### src/rtl/up_counter_pkg.sv
// Shared defaults and helpers for the up_counter_design slice.
package up_counter_pkg;

  localparam int COUNT_W_DEF = 4;
  localparam int WRAP_W_DEF  = 8;

  // Increment that sticks at the all-ones value of a width-bit field.
  function automatic logic [31:0] inc_sat(input logic [31:0] value, input int unsigned width);
    logic [31:0] all_ones;
    if (width >= 32'd32) begin
      all_ones = 32'hFFFF_FFFF;
    end else begin
      all_ones = (32'd1 << width) - 32'd1;
    end
    if (value >= all_ones) begin
      inc_sat = all_ones;
    end else begin
      inc_sat = value + 32'd1;
    end
  endfunction

endpackage

### src/rtl/up_counter_wrap_tracker.sv
// Saturating event counter that tallies counter wraps since the last reset.
module up_counter_wrap_tracker
  import up_counter_pkg::*;
#(
  parameter int WRAP_W = WRAP_W_DEF
) (
  input  logic              clk,
  input  logic              reset,
  input  logic              wrap_evt,
  output logic [WRAP_W-1:0] wrap_cnt
);

  logic [WRAP_W-1:0] wrap_cnt_d;
  logic [WRAP_W-1:0] wrap_cnt_q;

  // Next tally: bump on each wrap event, holding once all-ones is reached.
  always_comb begin
    wrap_cnt_d = wrap_cnt_q;
    if (wrap_evt) begin
      wrap_cnt_d = WRAP_W'(inc_sat(32'(wrap_cnt_q), WRAP_W));
    end else begin
      wrap_cnt_d = wrap_cnt_q;
    end
  end

  // Tally register with synchronous reset.
  always_ff @(posedge clk) begin
    if (reset) begin
      wrap_cnt_q <= {WRAP_W{1'b0}};
    end else begin
      wrap_cnt_q <= wrap_cnt_d;
    end
  end

  assign wrap_cnt = wrap_cnt_q;

endmodule

### src/rtl/up_counter_design.sv
// Free-running modulo-(MAX_VALUE+1) up counter with terminal-count flag and wrap tally.
// Define UP_COUNTER_SAT_EN to make the counter hold at MAX_VALUE instead of wrapping.
module up_counter_design
  import up_counter_pkg::*;
#(
  parameter int               WIDTH     = COUNT_W_DEF,
  parameter logic [WIDTH-1:0] MAX_VALUE = {WIDTH{1'b1}},
  parameter int               WRAP_W    = WRAP_W_DEF
) (
  input  logic              clk,
  input  logic              reset,
  output logic [WIDTH-1:0]  count,
  output logic              tc,
  output logic [WRAP_W-1:0] wrap_cnt
);

  logic [WIDTH-1:0] count_d;
  logic [WIDTH-1:0] count_q;
  logic             tc_s;
  logic             wrap_evt_s;

  // Next count, terminal-count decode and wrap event (reset suppresses the event).
  always_comb begin
    tc_s       = (count_q == MAX_VALUE);
    count_d    = count_q;
    wrap_evt_s = 1'b0;
`ifdef UP_COUNTER_SAT_EN
    if (tc_s) begin
      count_d = count_q;
    end else begin
      count_d = count_q + WIDTH'(1'b1);
    end
`else
    if (tc_s) begin
      count_d    = {WIDTH{1'b0}};
      wrap_evt_s = ~reset;
    end else begin
      count_d    = count_q + WIDTH'(1'b1);
      wrap_evt_s = 1'b0;
    end
`endif
  end

  // Count register with synchronous reset.
  always_ff @(posedge clk) begin
    if (reset) begin
      count_q <= {WIDTH{1'b0}};
    end else begin
      count_q <= count_d;
    end
  end

  up_counter_wrap_tracker #(
    .WRAP_W (WRAP_W)
  ) u_wrap_tracker (
    .clk      (clk),
    .reset    (reset),
    .wrap_evt (wrap_evt_s),
    .wrap_cnt (wrap_cnt)
  );

  assign count = count_q;
  assign tc    = tc_s;

endmodule

### config.mk
export PLATFORM = asap7
export DESIGN_NAME = up_counter_design
export DESIGN_NICKNAME = d
export VERILOG_FILES = /design/src/rtl/up_counter_pkg.sv /design/src/rtl/up_counter_wrap_tracker.sv /design/src/rtl/up_counter_design.sv
export SDC_FILE = /design/constraint.sdc
export NUM_CORES = 1
export LEC_CHECK = 0
export BUFFER_PORTS_ARGS = -buffer_cell BUFx3_ASAP7_75t_R
export CAP_MARGIN = 20
export CORE_ASPECT_RATIO = 1.1
export CORE_MARGIN = 2
export CORE_UTILIZATION = 25
export CORNER = TC
export DETAILED_ROUTE_END_ITERATION = 8
export PLACE_DENSITY = 0.55
export SYNTH_ARGS = -nofsm -noshare
export SYNTH_HDL_FRONTEND = slang
export SYNTH_SLANG_ARGS = --single-unit
export TNS_END_PERCENT = 50
### constraint.sdc
# times in ps, capacitances in fF
create_clock -name clk -period 590 [get_ports clk]
set_clock_uncertainty 20 [all_clocks]
set_input_delay 88.5 -clock clk [delete_from_list [all_inputs] [get_ports clk]]
set_output_delay 88.5 -clock clk [all_outputs]
set_load 5 [all_outputs]
# == After elaboration in Yosys (flattened, before gate mapping) ==
# Cells that the tools add are included.
# word_totals
ff_bits,12
inputBits,2
latch_bits,0
romBits,0
memories,0
wordCells,10
ramBits,0
# classes
n_addsub,2
div,0
shifts,0
n_lt_le_gt_ge,1
mux,2
n_mul,0
n_eq_ne,1
n_reduce_logical,1
bitwise_logic,1
# op_table
operator,count
"8-bit by 1-bit adder with 8-bit output, second input constant",1
"8-bit >= comparator, second input constant",1
8-bit 2-to-1 mux,1
"4-bit by 1-bit adder with 4-bit output, second input constant",1
"4-bit == test, second input constant",1
2-bit OR reduction,1
1-bit 2-to-1 mux,1
1-bit NOT,1

# == Longest topological paths before layout ==
# Gate-level depths: netlist (run 1).
# logic_depth
ltp_word,2
depth_mapped,4
mapped_depth_nobuf,3

# == Modules after synthesis ==
# A second synthesis (run 1) with hierarchy kept.
# unflattened
cells_unflattened,69
area_unflattened_um2,8.850
# modules_own_cells
mod,cells_per_inst,n_inst,seq_area_each_um2,area_per_inst_um2
up_counter_wrap_tracker,45,1,2.333,5.774
up_counter_design,24,1,1.166,3.076

# == Least setup slack after synthesis (run 1) ==
# No wires, ideal clock.
# synth_timing
path_kind,reg2out
startpoint,"register count_q[0], in the netlist count[0]"
endpoint,output tc
t_arrival_ps,171.4
slack_ps,310.1
path_stages_with_launch,4
t_required_ps,481.5
n_path_buf,1
path_cell_list,DFFHQNx1 -> OR4x2 -> BUFx6f -> INVx1
# synth_between
elab_chain_len,1
# synth_lines
element,line,rtl
"start, declared",up_counter_design.sv:18,logic [WIDTH-1:0] count_q;
"start signal, assigned",up_counter_design.sv:47,count_q <= {WIDTH{1'b0}};
"start signal, assigned",up_counter_design.sv:49,count_q <= count_d;
4-bit == test,up_counter_design.sv:24,tc_s = (count_q == MAX_VALUE);
"end, declared",up_counter_design.sv:13,"output logic tc,"
# Every way passes these cells.

# == Final worst setup path (run 1) ==
# Ends and elaborated chain as after synthesis.

==> flow_summary.ini, run 1 <==
[finish]
multi_input_area_um2 = 4.90
n_antenna_cell = 0
regArea_um2 = 3.50
drive_gt1_frac = 0.402
stdcell_count = 133
nets = 90
syn2layout_area_growth_pct = 27.1
final.fill_count = 174

[place]
place_inst = 129
numPortBuffers = 14
place.gp.congestion = 0.481
hpwl_um = 139
place_ws_ps = 295

[power]
p_leak_nw = 10.8
power_switching_mw = 0.0112
ir_drop_mv = 1.51
pwr-share-clk = 0.362
p_seq_frac = 0.551
power.internal_mw = 0.0347
switching_share = 0.244
comb_power_share = 0.086
powerDensity_nw_per_um2 = 3850

[timing]
maxSlewViolCount = 0
setup_ws_ps = 244
worst_pin_slew_ps = 69.7
final_hold_viol_count = 0
finalCriticalPeriod_ps = 346
timing.slew.headroom = 0.782
max_freq_ghz = 2.89
report.final.setup_viol = 0
period_share = 0.586
setup_tns_ps = 0
rsz0062_at_grt = no
timing.hold.ws_ps = 40.0

[detailed_routing]
drc = 0
firstDrtPassIters = 2
drt_iter0_markers = 23
routedWlPerCell_um = 1.33
wl_m2_um = 75
antenna_left = 0
vias = 682
drt_wl_total_um = 177
viasPerCell = 5.13
m3_length_um = 79
wl_m4_um = 18

[global_routing]
grt_max_degree = 15
grt_usage = 0.0218
grt_pass1_vias = 603
grt_pass1_wl_um = 288
grt-ovfl-total = 0

[cts]
cts_setup_buffers = 0
cts_tree = done
cts.sinks = 12
insertion_delay_ps = 42
clk_pin_slew_worst_paths_ps = 24
root_buffer = BUFx2
htree_levels = 1
postCtsHoldBufs = 0
cts_made_buffers = 3
clock_path_buffers = 2
cts_resized = 0

[logic_synthesis]
synth_area_per_cell_um2 = 0.130
syn_area_um2 = 9.38
synth_top_area_frac = 0.373
yosys_register_bits = 12
yosysTopAreaCell = DFFHQNx1
yosys.cell_types.count = 27
synth-warning-count = 1
syn_nets = 74
yosysSeqAreaShare = 0.373
syn_inst = 72
synthTopCellsByArea = DFFHQNx1 37%, INVx1 6.5%, AOI211x1 3.7%

[critical_path]
arrival_ps = 237
crit_fanout = 14
start_kind = flop
critical_path_class = reg -> out
rrSetupSlack_ps = 337
worst_ep_required_time_ps = 482
end_kind = primary output

[worst_hold_path]
hp-class = in -> reg

[floorplan]
die_w_um = 9.84
fp.dieArea_um2 = 103
core-area_um2 = 35.9
rows = 23
start_util = 0.261
die_h_um = 10.4
pin_count = 15

[run]
cap_violations = 0

[outcome]
status = finished, final reports clean
-- routing by layer --
metal  global-route usage  part of all wire  up-vias
M1                      -                 -      271
M2                 0.0464              0.42      362
M3                 0.0375              0.45       39
M4                 0.0152              0.10       10
M5                0.00830             0.017        0
M6                      0                 0        0
M7                      0                 0        -
-- flip-flops by register name, indices dropped and copies added, names as in the netlist --
signal / flops
u_wrap_tracker.wrap_cnt: 8
count: 4
-- cell usage after synthesis --
cell,instances
OAI21x1,3
OR5x1,1
AND3x1,3
OR4x1,3
INVx1,14
NOR3x1,1
NAND2x1,3
AOI211x1,2
AOI21x1,2
OR4x2,2
NOR2x1,4
XNOR2x2,2
AO21x1,1
BUFx6f,2
OR2x2,3
XOR2x2,1
OAI22x1,1
OA211x2,2
DFFHQNx1,12
OR5x2,1
BUFx2,1
OA31x2,1
OR3x1,2
OA21x2,1
AND2x2,2
OA22x2,1
OR2x4,1
-- cell usage in the layout (no fill, tap or decap), types with 3 or more instances in the layout --
cell	count
INVx1	14
BUFx3	14
DFFHQNx1	12
NOR2x1	4
OR2x2	3
OR4x1	3
OAI21x1	3
NAND2x1	3
AND3x1	3
BUFx2	3
-- through the flow --
stage | cell area, um^2 | utilization | power [mW]
4_1_cts | 11.9 | 0.332 | 0.0465
3_3_place_gp | 11.6 | 0.323 | 0.0302
6_report | 11.9 | 0.332 | 0.0458
3_5_place_dp | 11.6 | 0.323 | 0.0302
5_1_grt | 11.9 | 0.332 | 0.0473
2_1_floorplan | 9.37 | - | 0.0291
-- critical path: stages (launching register included) --
cell and delay (ps):
DFFHQNx1 72, OR4x2 77, INVx1 18, BUFx3 26
-- area by class of cell --
| class | instances | area share |
|---|---|---|
| clock buffers | 4 | 0.0282 |
| inverters | 14 | 0.0514 |
| multi-input cells | 43 | 0.411 |
| flip-flops and latches | 12 | 0.294 |
| well taps | 46 | 0.113 |
| repair buffers | 14 | 0.103 |
-- power groups by stage --
stage / Sequential (mW) / Clock [mW] / Combinational, mW
final: 0.0253 / 0.0166 / 0.00396
after global routing: 0.0253 / 0.0179 / 0.00411
after CTS: 0.0253 / 0.0172 / 0.00400
after detailed placement: 0.0263 / 0 / 0.00396
after global placement: 0.0262 / 0 / 0.00402
after floorplan: 0.0262 / 0 / 0.00296
-- logic make-up (layout without fill, tap and decap cells) --
| family | after synthesis | after routing | share of synthesized area |
|---|---|---|---|
| AOI/OAI and AO/OA | 14 | 14 | 0.199 |
| xor gates and xnor gates | 3 | 3 | 0.0513 |
| buffers and inverters | 17 | 32 | 0.104 |
| DFF | 12 | 12 | 0.373 |
| and+or+nand+nor | 26 | 26 | 0.272 |
-- worst paths after layout --
kind	endpoint	start	depth (start not counted)
setup / recovery	tc	count[0]	3
setup reg to reg	u_wrap_tracker.wrap_cnt[6]	count[0]	3
hold / removal	u_wrap_tracker.wrap_cnt[7]	reset	2
hold reg to reg	u_wrap_tracker.wrap_cnt[7]	u_wrap_tracker.wrap_cnt[7]	1
No activity file was read; power rests on OpenSTA's default activity.
==> inputs of run 2 (changes only) <==
- ABC_AREA: not set -> 1
- clock period: 590 -> 349 ps (I/O delays scaled with it)
==> flow_summary.ini, run 2 <==
[finish]
stdcell_count = 153
nets = 107
layout_commonest_cell = BUFx3
final.fill_count = 217
syn2layout_area_growth_pct = 24.4
final_cell_mix = 14 x BUFx3, 12 x DFFHQNx1
drive_gt1_frac = 0.437
design_area_um2 = 14.1
n_antenna_cell = 0
largest_reg_flops = 8
fin_util = 0.330

[critical_path]
end_kind = primary output
arrival_ps = 212
critical_path_class = reg -> out
crit_fanout = 4
r2r_start = u_wrap_tracker.wrap_cnt[0]
start_kind = flop
worst_ep_required_time_ps = 277
rr_endpoint = u_wrap_tracker.wrap_cnt[6]
r2r_cells = 6
rrSetupSlack_ps = 117

[power]
p_seq_frac = 0.603
total_power_mw = 0.0711
comb_power_share = 0.096
switching_share = 0.257
ir_drop_mv = 0.896
power.internal_mw = 0.0528
power_switching_mw = 0.0183
powerDensity_nw_per_um2 = 5060
pwr-share-clk = 0.301
p_leak_nw = 12.2

[logic_synthesis]
yosysSeqAreaShare = 0.309
syn_inst = 87
synthArstFlopShare = 0
synth_ff_type = DFFHQNx1
yosysTopAreaCell = DFFHQNx1
yosys.cell_types.count = 21
syn_area_um2 = 11.3
syn_nets = 89
yosys_register_bits = 12
synth_top_area_frac = 0.309
yosysMostFrequentCell = DFFHQNx1
synth-warning-count = 1
synthTopCellsByArea = DFFHQNx1 31%, NOR2x2 12%, AOI21x1 7.2%
synth_area_per_cell_um2 = 0.130

[timing]
final_hold_viol_count = 0
setup_tns_ps = 0
maxSlewViolCount = 0
timing.hold.ws_ps = 10.1
finalCriticalPeriod_ps = 285
worst_pin_slew_ps = 65.2
report.final.setup_viol = 0
period_share = 0.816
rsz0062_at_grt = no
max_freq_ghz = 3.51
setup_ws_ps = 64.3
timing.slew.headroom = 0.796

[cts]
insertion_delay_ps = 40
clock_path_buffers = 2
clk_pin_slew_worst_paths_ps = 21
cts_tree = done
cts_made_buffers = 3
cts_setup_buffers = 0
root_buffer = BUFx2
cts.sinks = 12
cts_resized = 0
htree_levels = 1
postCtsHoldBufs = 0

[worst_hold_path]
min_to = u_wrap_tracker.wrap_cnt[7]
whs_path_depth = 2
hp-class = in -> reg
hold_path_startpoint = reset

[global_routing]
grt_max_degree = 9
grt_pass1_wl_um = 316
grt_pass1_vias = 686
grt_usage = 0.0215
grt-ovfl-total = 0

[detailed_routing]
drc = 0
wl_m2_um = 85
wl_m4_um = 13
firstDrtPassIters = 2
routedWlPerCell_um = 1.21
m3_length_um = 80
drt_wl_total_um = 185
drt_iter0_markers = 17
viasPerCell = 4.38
vias = 670
antenna_left = 0

[floorplan]
start_util = 0.265
pin_count = 15
fp.dieArea_um2 = 115
die_w_um = 10.4
core-area_um2 = 42.6
rows = 25
die_h_um = 11.1

[run]
cap_violations = 0

[place]
hpwl_um = 162
place_inst = 150
place_ws_ps = 112
place.gp.congestion = 0.490
postPlaceCellArea_um2 = 13.9
numPortBuffers = 14

[outcome]
status = finished, final reports clean
run 2: area by class of cell:
type	instances	area (um^2)	area share
Clock buffer	3	0.219	0.0155
Timing Repair Buffer	14	1.22	0.0870
Multi-Input combinational cell	55	6.68	0.475
Sequential cell	12	3.50	0.249
Inverter	19	0.991	0.0705
Tap cell	50	1.46	0.104
run 2: kinds of logic (layout without fill, tap and decap cells):
kind of cell | after synthesis | in the layout | synth area share
and+or+nand+nor | 35 | 35 | 0.376
DFF | 12 | 12 | 0.309
AOI/OAI and AO/OA | 18 | 18 | 0.186
xor gates and xnor gates | 2 | 2 | 0.0284
buffers and inverters | 20 | 36 | 0.101
run 2: worst max path at each step:
stage	start	endpoint	cells after the start
after floorplan	count[0]	u_wrap_tracker.wrap_cnt[4]	6
after global placement	count[0]	tc	4
after detailed placement	count[0]	tc	4
after CTS	count[0]	tc	4
after global routing	count[0]	tc	4
final	count[0]	tc	4
run 2: critical path, stage by stage (launching register included):
cell      delay (ps)
DFFHQNx1          79
NOR2x2            27
NAND2x2           19
NOR2x2            17
BUFx3             29
run 2: power by group through the flow:
stage / combinational, mW / clock [mW] / sequential [mW]
finish: 0.00685 / 0.0214 / 0.0429
global route: 0.00723 / 0.0235 / 0.0428
CTS: 0.00694 / 0.0222 / 0.0428
detailed placement: 0.00692 / 0 / 0.0445
global placement: 0.00695 / 0 / 0.0445
floorplan: 0.00562 / 0 / 0.0444
run 2: layer usage:
| metal | global-route usage | vias to the layer above | share of wire |
|---|---|---|---|
| M6 | 0 | 0 | 0 |
| M7 | 0 | - | 0 |
| M5 | 0.00714 | 0 | 0.027 |
| M3 | 0.0371 | 20 | 0.43 |
| M4 | 0.0128 | 11 | 0.070 |
| M2 | 0.0483 | 342 | 0.46 |
| M1 | - | 297 | - |
